$ cat src/rtl/plru_replacement_ctrl.sv
// Tree-PLRU replacement controller: per-set NUM_WAYS-1 bit trees, hit/miss updates, victim selection,
// and a one-set-per-cycle flush. Response registered one cycle after acceptance; requests stall during flush.
module plru_replacement_ctrl #(
  parameter int NUM_WAYS = 8,
  parameter int NUM_SETS = 16
) (
  input  logic                        clk,
  input  logic                        rst,
  input  logic                        req_valid,
  output logic                        req_ready,
  input  logic [$clog2(NUM_SETS)-1:0] req_set,
  input  logic                        req_hit,
  input  logic [$clog2(NUM_WAYS)-1:0] req_hit_way,
  output logic                        resp_valid,
  output logic [$clog2(NUM_WAYS)-1:0] resp_way,
  output logic [$clog2(NUM_SETS)-1:0] resp_set,
  input  logic                        flush_req,
  output logic                        flush_done
);

  localparam int WW    = $clog2(NUM_WAYS);
  localparam int SW    = $clog2(NUM_SETS);
  localparam int NODES = NUM_WAYS - 1;

  typedef enum logic {IDLE, FLUSH} state_t;

  state_t           state;
  logic [SW-1:0]    flush_cnt;
  logic [NODES-1:0] tree [NUM_SETS];
  logic [NODES-1:0] cur_tree;
  logic [WW-1:0]    acc_way;

  // Node bit 1 points at the left (lower) half as the LRU side.
  function automatic logic [WW-1:0] lru_way(input logic [NODES-1:0] t);
    int node;
    lru_way = '0;
    node    = 0;
    for (int l = 0; l < WW; l++) begin
      if (t[node]) begin
        lru_way[WW-1-l] = 1'b0;
        node            = 2*node + 1;
      end else begin
        lru_way[WW-1-l] = 1'b1;
        node            = 2*node + 2;
      end
    end
  endfunction

  function automatic logic [NODES-1:0] touch(input logic [NODES-1:0] t, input logic [WW-1:0] w);
    int node;
    touch = t;
    node  = 0;
    for (int l = 0; l < WW; l++) begin
      if (w[WW-1-l]) begin
        touch[node] = 1'b1;
        node        = 2*node + 2;
      end else begin
        touch[node] = 1'b0;
        node        = 2*node + 1;
      end
    end
  endfunction

  assign cur_tree  = tree[req_set];
  assign acc_way   = req_hit ? req_hit_way : lru_way(cur_tree);
  assign req_ready = (state == IDLE);

  always_ff @(posedge clk or posedge rst) begin
    if (rst) begin
      for (int s = 0; s < NUM_SETS; s++) tree[s] <= '1;
      state      <= IDLE;
      flush_cnt  <= '0;
      resp_valid <= 1'b0;
      resp_way   <= '0;
      resp_set   <= '0;
      flush_done <= 1'b0;
    end else begin
      resp_valid <= 1'b0;
      flush_done <= 1'b0;
      case (state)
        IDLE: begin
          if (req_valid) begin
            tree[req_set] <= touch(cur_tree, acc_way);
            resp_valid    <= 1'b1;
            resp_way      <= acc_way;
            resp_set      <= req_set;
          end
          // A same-cycle access still completes; the flush overwrites it later.
          if (flush_req) begin
            state     <= FLUSH;
            flush_cnt <= '0;
          end
        end
        FLUSH: begin
          tree[flush_cnt] <= '1;
          flush_cnt       <= flush_cnt + SW'(1);
          if (flush_cnt == SW'(NUM_SETS - 1)) begin
            state      <= IDLE;
            flush_done <= 1'b1;
          end
        end
        default: state <= IDLE;
      endcase
    end
  end

endmodule

$ cat config.mk
export PLATFORM = asap7
export DESIGN_NAME = plru_replacement_ctrl
export DESIGN_NICKNAME = d
export VERILOG_FILES = /design/src/rtl/plru_replacement_ctrl.sv
export SDC_FILE = /design/constraint.sdc
export NUM_CORES = 1
export LEC_CHECK = 0
export ABC_AREA = 1
export BUFFER_PORTS_ARGS = -buffer_cell BUFx2_ASAP7_75t_R
export CORE_ASPECT_RATIO = 1.4
export CORE_MARGIN = 2.5
export CORE_UTILIZATION = 55
export CORNER = WC
export CTS_BUF_LIST = BUFx16f_ASAP7_75t_R
export DETAILED_ROUTE_END_ITERATION = 8
export PLACE_DENSITY_LB_ADDON = 0.08
export SETUP_SLACK_MARGIN = 5.0
export SLEW_MARGIN = 5
export SYNTH_ARGS = -nofsm -noshare
export SYNTH_HDL_FRONTEND = slang
export SYNTH_SLANG_ARGS = --single-unit
$ cat constraint.sdc
# times in ps, capacitances in fF
create_clock -name clk -period 3250 [get_ports clk]
set_clock_uncertainty 15 [all_clocks]
set_input_delay 325 -clock clk [delete_from_list [all_inputs] [get_ports clk]]
set_output_delay 325 -clock clk [all_outputs]
set_load 2 [all_outputs]
==> impl_metrics.yaml, run 1 <==
run_status:
  outcome: "finished, final reports clean"
power:
  power_density_nw_per_um2: 1227
  p_leak_uw: 1.165
  peakVddDrop_v: 0.0005053
setup_path:
  worstSetupPathType: "in -> reg"
  cp.required_ps: 3274
  critical_path.max_fanout: 33
  r2r_setup_slack_ps: 2434
  reg2reg_to: "tree[54]"
  cp-end-kind: "flip-flop"
  crit_path_start_kind: "input pin"
  reg2regPathDepth: 14
  r2r_start: "tree[98]"
  cp.arrival_ps: 1291
  startpoint: "req_set[0]"
layout:
  nFillCells: 1032
  final_nets: 908
  stdcell_count: 1029
  layout-drive-gt1-share_pct: 12.98
  final_util_pct: 64.04
  mostFrequentLayoutCells: "DFFASRHQNx1, TIEHIx1, AOI21x1, AND3x1, INVx1"
  syn2layout_area_growth_pct: 13.95
  diodes: 0
synth:
  yosys_register_bits: 126
  synthDistinctLibCells: 29
  synthCells: 753
  syn_area_um2: 106.2
  seq_area_frac_synth_pct: 44.98
  synth_area_per_cell_um2: 0.1410
  yosys_warnings: 1
place:
  port_buffers: 21
  dp_worst_setup_slack_ps: 1918
  gp_congestion: 0.5857
  place_inst: 995
  hpwl_um: 1991
sta:
  final.period_utilization_pct: 38.99
  setup_violations: 0
  final.setup.tns_ps: 0
  final_max_slew_viol_count: 0
  finalHoldViolCount: 0
  maxClockFrequency_ghz: 0.7892
  rsz0062_at_grt: "no"
  fin_ws_ps: 1983
  tightestPinTransition_ps: 253.7
  period_needed_ps: 1267
  slew-limit-headroom_pct: 20.72
clock_network:
  max-clock-path-buffers: 2
  postCtsSetupBuffers: 0
  cts_tree: "built"
  h-tree-depth: 4
  hold_buffers: 0
  cts_resized: 0
  root_buffer: "BUFx16f"
  clock_latency_ps: 83
  clock-sinks: 126
  clk_pin_slew_ps: 15
  cts_buffers: 17
routing:
  wl_um: 2672
  drc_errors: 0
  wl_per_cell_um: 2.597
  viasPerCell: 7.538
  dr.pass1.iters: 4
  route.antenna.remaining_nets: 0
  num_vias: 7757
  drt_iter0_drc: 263
floorplan:
  fp.dieW_um: 16.74
  rows: 60
  start_util_pct: 56.20
  dieArea_um2: 359.0
  die_y_um: 21.44
  core_um2: 189.0
  ios: 22
job:
  drv.max_cap_violation_count: 0
global_routing:
  grt.overflow.total: 0
  grt_pass1_vias: 6928
  grt_max_degree: 53
  grtUsageTotal_pct: 9.024
  grt_pass1_wl_um: 4041
hold_path:
  min_from: "resp_set[2]"
  min_to: "resp_set[2]"
  hold_path_depth: 2
  min_path_type: "reg -> reg"
-- cells by family (layout without fill, tap and decap cells) --
kind of cell    Yosys count  after routing  share of synthesized area [%]
compound gates          224            224                          24.03
buf+inv                 119            150                          6.892
flops                   126            126                          44.98
other cells               1            126                        0.04119
simple gates            283            283                          24.07
-- stage by stage --
step	area [um^2]	hold slack (ps)	total power [uW]
floorplan	111.7	85.27	95.52
global placement	114.0	87.37	101.5
detailed placement	114.2	87.41	102.4
CTS	120.7	88.38	148.5
global route	121.0	91.79	152.7
finish	121.0	88.64	148.5
-- state kept, by name, indices dropped and copies added (netlist names) --
| register | cells |
|---|---|
| state | 1 |
| flush_cnt | 4 |
| resp_valid | 1 |
| tree | 112 |
| resp_set | 4 |
| resp_way | 3 |
| flush_done | 1 |
-- metal layers --
| metal | GRT usage, % | wire length [um] | vias up |
|---|---|---|---|
| M7 | 0 | 0 | - |
| M6 | 0 | 0 | 0 |
| M5 | 2.077 | 58 | 0 |
| M4 | 2.000 | 271 | 52 |
| M3 | 20.35 | 1483 | 585 |
| M2 | 19.06 | 858 | 4410 |
| M1 | - | - | 2710 |
-- how the worst max path moves through the flow --
stage / endpoint / slack (ps) / cells after the start
global route: tree[62] / 1966 / 16
finish: tree[62] / 1983 / 15
CTS: tree[62] / 2003 / 15
floorplan: tree[0] / 1837 / 1
detailed placement: tree[62] / 1918 / 15
global placement: tree[62] / 1935 / 15
-- cell type report --
type	instances	area [um^2]	share of cell area, %
inverter	82	3.703	3.060
sequential	126	47.76	39.47
multi-input combinational	507	51.09	42.22
clock buffer	17	5.453	4.506
tap	120	3.499	2.892
clock inverter	15	1.021	0.8434
tie	126	5.511	4.554
timing repair buffer	36	2.974	2.458
-- power by group --
| group | internal (uW) | switching [uW] | total [uW] | leakage (uW) |
|---|---|---|---|---|
| combinational | 18.0 | 27.3 | 45.9 | 0.654 |
| sequential | 49.1 | 6.85 | 56.3 | 0.377 |
| clock | 29.1 | 17.1 | 46.3 | 0.134 |
-- cell usage after synthesis --
cell type | instances | share of area [%]
AND2x2 | 7 | 0.58
AND3x1 | 109 | 9.0
AND4x1 | 1 | 0.096
AO21x1 | 22 | 1.8
AO32x1 | 3 | 0.33
AOI21x1 | 119 | 13
AOI22x1 | 3 | 0.41
BUFx12f | 1 | 0.25
BUFx2 | 19 | 1.3
BUFx3 | 6 | 0.49
BUFx4f | 4 | 0.44
BUFx6f | 7 | 0.96
DFFASRHQNx1 | 126 | 45
INVx1 | 77 | 3.2
INVx2 | 5 | 0.27
NAND2x1 | 47 | 3.9
NAND2x2 | 1 | 0.14
NAND3x1 | 3 | 0.45
NOR2x1 | 58 | 4.8
NOR2x2 | 3 | 0.41
NOR3x1 | 4 | 0.60
OA21x2 | 20 | 1.9
OA22x2 | 1 | 0.14
OAI21x1 | 49 | 5.4
OAI22x1 | 7 | 0.96
OR2x2 | 12 | 0.99
OR3x1 | 35 | 2.9
OR4x1 | 3 | 0.29
TIEHIx1 | 1 | 0.041
-- worst max-delay path, stage by stage --
cell,delay [ps]
BUFx2,63
BUFx2,144
INVx2,120
NAND2x1,132
INVx1,70
AOI22x1,50
NAND3x1,24
NAND2x1,27
NOR2x1,31
OAI21x1,26
AOI21x1,19
OAI21x1,48
AOI21x1,81
BUFx2,85
OAI21x1,27
No activity file was read; power rests on OpenSTA's default activity.
==> inputs of run 2 (changes only) <==
==> constraint.sdc (replaced) <==
# times in ps, capacitances in fF
create_clock -name clk -period 1215 [get_ports clk]
set_clock_uncertainty 15 [all_clocks]
set_input_delay 121.5 -clock clk [delete_from_list [all_inputs] [get_ports clk]]
set_output_delay 121.5 -clock clk [all_outputs]
set_load 2 [all_outputs]
==> run 2 against run 1 <==
  * Routed wire length shrank 0.26%
  * Count of clock-buffer cells in the layout is the same
  * Register-to-register slack lost 2000 ps
  * Critical path depth shrank 1
  * Critical path type unchanged
  * Die area is the same
  * Worst hold slack lost 11 ps
  * Highest routed layer unchanged
==> impl_metrics.yaml, run 2 (synthesized netlist as in run 1, its figures left out) <==
layout:
  stdcell_area_um2: 120.7
  layout-drive-gt1-share_pct: 12.76
  final_nets: 908
  largest_reg_flops: 112
  top_regs: "tree: 112 flops, flush_cnt: 4 flops, resp_set: 4 flops"
  stdcell_count: 1029
  syn2layout_area_growth_pct: 13.66
  mostFrequentLayoutCells: "DFFASRHQNx1, TIEHIx1, AOI21x1, AND3x1, INVx1"
  final_util_pct: 63.88
  nFillCells: 1001
  diodes: 0
  regMostFlops: "tree"
setup_path:
  reg2regPathDepth: 12
  worstSetupPathType: "in -> reg"
  cp.required_ps: 1240
  startpoint: "req_set[1]"
  crit_slowest_cell: "BUFx2"
  slowest_delay_ps: 104
  crit_top_cell: "BUFx2"
  r2r_start: "tree[105]"
  crit_chain: "BUFx2, INVx2, BUFx2, AOI21x1, OAI21x1, NAND2x1, NOR2x1, INVx1, AO21x1, BUFx2, AND2x2, AO21x1, BUFx2, OAI21x1"
  cp-end-kind: "flip-flop"
  crit_path_start_kind: "input pin"
  critical_path.max_fanout: 22
  cp.arrival_ps: 921
clock_network:
  root_buffer: "BUFx16f"
  hold_buffers: 0
  cts_buffers: 17
  clock_latency_ps: 85
  clock-sinks: 126
  cts_resized: 0
  postCtsSetupBuffers: 0
  cts_tree: "built"
  max-clock-path-buffers: 2
  clk_pin_slew_ps: 15
  h-tree-depth: 4
sta:
  final.period_utilization_pct: 73.71
  holdWs_ps: 77.53
  tightestPinTransition_ps: 255.5
  final.setup.tns_ps: 0
  period_needed_ps: 895.6
  finalHoldViolCount: 0
  rsz0062_at_grt: "no"
  slew-limit-headroom_pct: 20.14
  final_max_slew_viol_count: 0
  setup_violations: 0
  maxClockFrequency_ghz: 1.117
routing:
  route.antenna.remaining_nets: 0
  num_vias: 7853
  wl_per_cell_um: 2.590
  dr.pass1.iters: 4
  drt_iter0_drc: 170
  viasPerCell: 7.632
  drc_errors: 0
  wl_um: 2665
floorplan:
  core_um2: 189.0
  ios: 22
  rows: 60
  dieArea_um2: 359.0
  start_util_pct: 56.20
  fp.dieW_um: 16.74
  die_y_um: 21.44
global_routing:
  grt_max_degree: 50
  grt_pass1_wl_um: 4043
  grt_pass1_vias: 7010
  grt.overflow.total: 0
  grtUsageTotal_pct: 8.991
power:
  p_leak_uw: 1.156
  peakVddDrop_v: 0.001389
  power_density_nw_per_um2: 3273
place:
  hpwl_um: 1954
  gp_congestion: 0.6081
  dpl_cell_area_um2: 114.2
  place_inst: 997
  port_buffers: 21
hold_path:
  min_path_type: "in -> async"
job:
  drv.max_cap_violation_count: 0
run_status:
  outcome: "finished, final reports clean"
==> run 2: cell count changes in the layout (fill, tap and decap cells not counted), moves of 2 or more <==
| cell | before | now |
|---|---|---|
| INVx3 | 3 | 0 |
| BUFx2 | 32 | 34 |
| BUFx6f | 2 | 0 |
| INVx5 | 0 | 2 |
==> run 2: layer usage <==
metal	up-vias	part of all wire, %	global-route usage, %	routed length, um
M3	627	54	20.05	1452
M5	0	2.1	1.965	55
M7	-	0	0	0
M2	4464	32	19.22	865
M4	52	11	2.152	290
M6	0	0	0	0
M1	2710	-	-	-
==> run 2: worst max-delay path: cells and delay by family <==
| kind | cells | cell delay (ps) |
|---|---|---|
| compound gates | 5 | 238 |
| buf+inv | 6 | 424 |
| simple gates | 3 | 115 |
==> run 2: cell type report <==
cell class              count  area (um^2)  area share (%)
repair buffers             36        2.683           2.222
well taps                 120        3.499           2.899
multi-input cells         507        51.07           42.31
inverters                  82        3.703           3.068
clock inverters            15        1.021          0.8455
tie cells                 126        5.511           4.566
clock buffers              17        5.453           4.517
flip-flops and latches    126        47.76           39.57
==> run 2: through the flow <==
| step | power (uW) | worst slack (ps) |
|---|---|---|
| final | 395.1 | 319.4 |
| after global routing | 406.3 | 298.6 |
| after CTS | 394.8 | 333.2 |
| after detailed placement | 271.7 | 254.6 |
| after global placement | 270.2 | 264.4 |
| after floorplan | 253.7 | 5.246 |
==> run 2: final timing paths <==
path                               end  slack, ps
min                         flush_done         78
min in group clk                 state         78
min reg2reg                resp_set[1]         88
max                            tree[1]        319
max in group asynchronous     tree[49]        832
max reg2reg                    tree[8]        477
==> run 2: power breakdown <==
part / switching [uW] / internal [uW] / total, uW
Combinational: 73.0 / 47.4 / 121
Sequential: 18.8 / 131 / 150
Clock: 45.5 / 77.9 / 124
Total: 137 / 257 / 395
==> inputs of run 3 (changes only) <==
==> constraint.sdc (replaced) <==
# times in ps, capacitances in fF
create_clock -name clk -period 910 [get_ports clk]
set_clock_uncertainty 15 [all_clocks]
set_input_delay 91 -clock clk [delete_from_list [all_inputs] [get_ports clk]]
set_output_delay 91 -clock clk [all_outputs]
set_load 2 [all_outputs]
==> run 3 against run 2 <==
  * First-iteration DRC count increased by 11%
  * Clock power increased by 37%
  * Critical path depth decreased by 1
  * Combinational power increased by 35%
  * Via count decreased by 0.56%
  * Sequential share of layout area decreased by 0.37 points
  * Critical path type unchanged
==> impl_metrics.yaml, run 3 (synthesized netlist as in run 1, its figures left out) <==
setup_path:
  crit_chain: "BUFx2, NOR2x2, INVx2, NOR2x1, OR4x1, AOI21x1, NOR2x1, NAND2x1, OAI21x1, OAI21x1, AOI21x1, BUFx6f, OAI21x1"
  crit_slowest_cell: "NOR2x2"
  slowest_delay_ps: 90
  critical_path.max_fanout: 17
  critPathTopFamily: "simple AND/OR/NAND/NOR gates"
  crit_path_start_kind: "input pin"
  cp-end-kind: "flip-flop"
  worstSetupPathType: "in -> reg"
  crit_top_cell: "OAI21x1"
  r2r_setup_slack_ps: 252
  path_buf_inv: 3
  cp.arrival_ps: 775
  cp.required_ps: 933
floorplan:
  die_y_um: 21.44
  fp.dieW_um: 16.74
  dieArea_um2: 359.0
  rows: 60
  ios: 22
  start_util_pct: 56.20
  core_um2: 189.0
hold_path:
  min_path_type: "in -> async"
sta:
  final.setup.tns_ps: 0
  setup_violations: 0
  final.period_utilization_pct: 82.67
  finalHoldViolCount: 0
  slew-limit-headroom_pct: 20.95
  rsz0062_at_grt: "no"
  maxClockFrequency_ghz: 1.329
  holdWs_ps: 33.59
  period_needed_ps: 752.3
  final_max_slew_viol_count: 0
  tightestPinTransition_ps: 253.0
routing:
  num_vias: 7809
  dr.pass1.iters: 4
  wl_per_cell_um: 2.531
  drt_iter0_drc: 189
  route.antenna.remaining_nets: 0
  drc_errors: 0
  viasPerCell: 7.538
  wl_um: 2622
layout:
  multi_input_area_um2: 51.07
  register_area_um2: 47.76
  top_regs: "tree: 112 flops, flush_cnt: 4 flops, resp_set: 4 flops"
  final_nets: 915
  regMostFlops: "tree"
  layout-drive-gt1-share_pct: 13.54
  diodes: 0
  largest_reg_flops: 112
  stdcell_area_um2: 121.9
  stdcell_count: 1036
  nFillCells: 1000
  syn2layout_area_growth_pct: 14.74
  mostFrequentLayoutCells: "DFFASRHQNx1, TIEHIx1, AOI21x1, AND3x1, INVx1"
power:
  peakVddDrop_v: 0.001619
  power_density_nw_per_um2: 4371
  p_leak_uw: 1.181
clock_network:
  cts_tree: "built"
  max-clock-path-buffers: 2
  clk_pin_slew_ps: 16
  clock-sinks: 126
  root_buffer: "BUFx16f"
  hold_buffers: 0
  h-tree-depth: 4
  clock_latency_ps: 84
  cts_buffers: 17
  postCtsSetupBuffers: 0
  cts_resized: 0
global_routing:
  grt_pass1_vias: 6950
  grt.overflow.total: 0
  grt_max_degree: 63
  grt_pass1_wl_um: 3972
  grtUsageTotal_pct: 8.825
job:
  drv.max_cap_violation_count: 0
run_status:
  outcome: "finished, final reports clean"
place:
  dpl_cell_area_um2: 115.2
  gp_congestion: 0.6158
  port_buffers: 21
  place_inst: 1004
  hpwl_um: 1943
## run 3: cell types whose count changed in the layout (fill, tap and decap cells not counted), moves of 2 or more
cell,change
BUFx2,-3
INVx2,-4
INVx3,+3
BUFx3,+6
INVx4,-2
BUFx6f,+5
INVx6,+4
## run 3: power by group
group	internal, uW	switching, uW	total, uW
clock	106	64.0	170
combinational	65.2	97.4	163
sequential	175	24.0	200
## run 3: final timing paths
path / startpoint / cells after the start / to
setup / recovery: req_set[1] / 13 / tree[88]
hold / removal: rst / 2 / flush_done
setup reg to reg: tree[63] / 13 / tree[29]
hold reg to reg: resp_set[3] / 2 / resp_set[3]
max in group asynchronous: rst / 3 / tree[13]
min in group clk: flush_req / 3 / state
## run 3: final cells by class
cell class                      count  share of cell area, %
Sequential cell                   126                  39.20
Clock inverter                     15                  1.005
Clock buffer                       17                  4.475
Inverter                           82                  3.063
Multi-Input combinational cell    507                  41.91
Timing Repair Buffer               43                  2.955
Tie cell                          126                  4.523
Tap cell                          120                  2.871
## run 3: layer usage
metal	routed length [um]	up-vias	share of wire, %	track usage (%)
M6	0	0	0	0
M3	1413	591	54	19.48
M2	877	4450	33	19.43
M7	0	-	0	0
M4	285	44	11	1.804
M1	-	2724	-	-
M5	44	0	1.7	1.854
## run 3: through the flow
step                      util (%)  setup WS [ps]  total power (uW)
final                        64.49          157.7             532.7
after global routing         64.49          146.7             546.7
after CTS                    64.49          179.5             532.0
after detailed placement     60.96          97.56             363.4
after global placement       60.96          100.9             361.0
after floorplan                  -          265.8             337.8
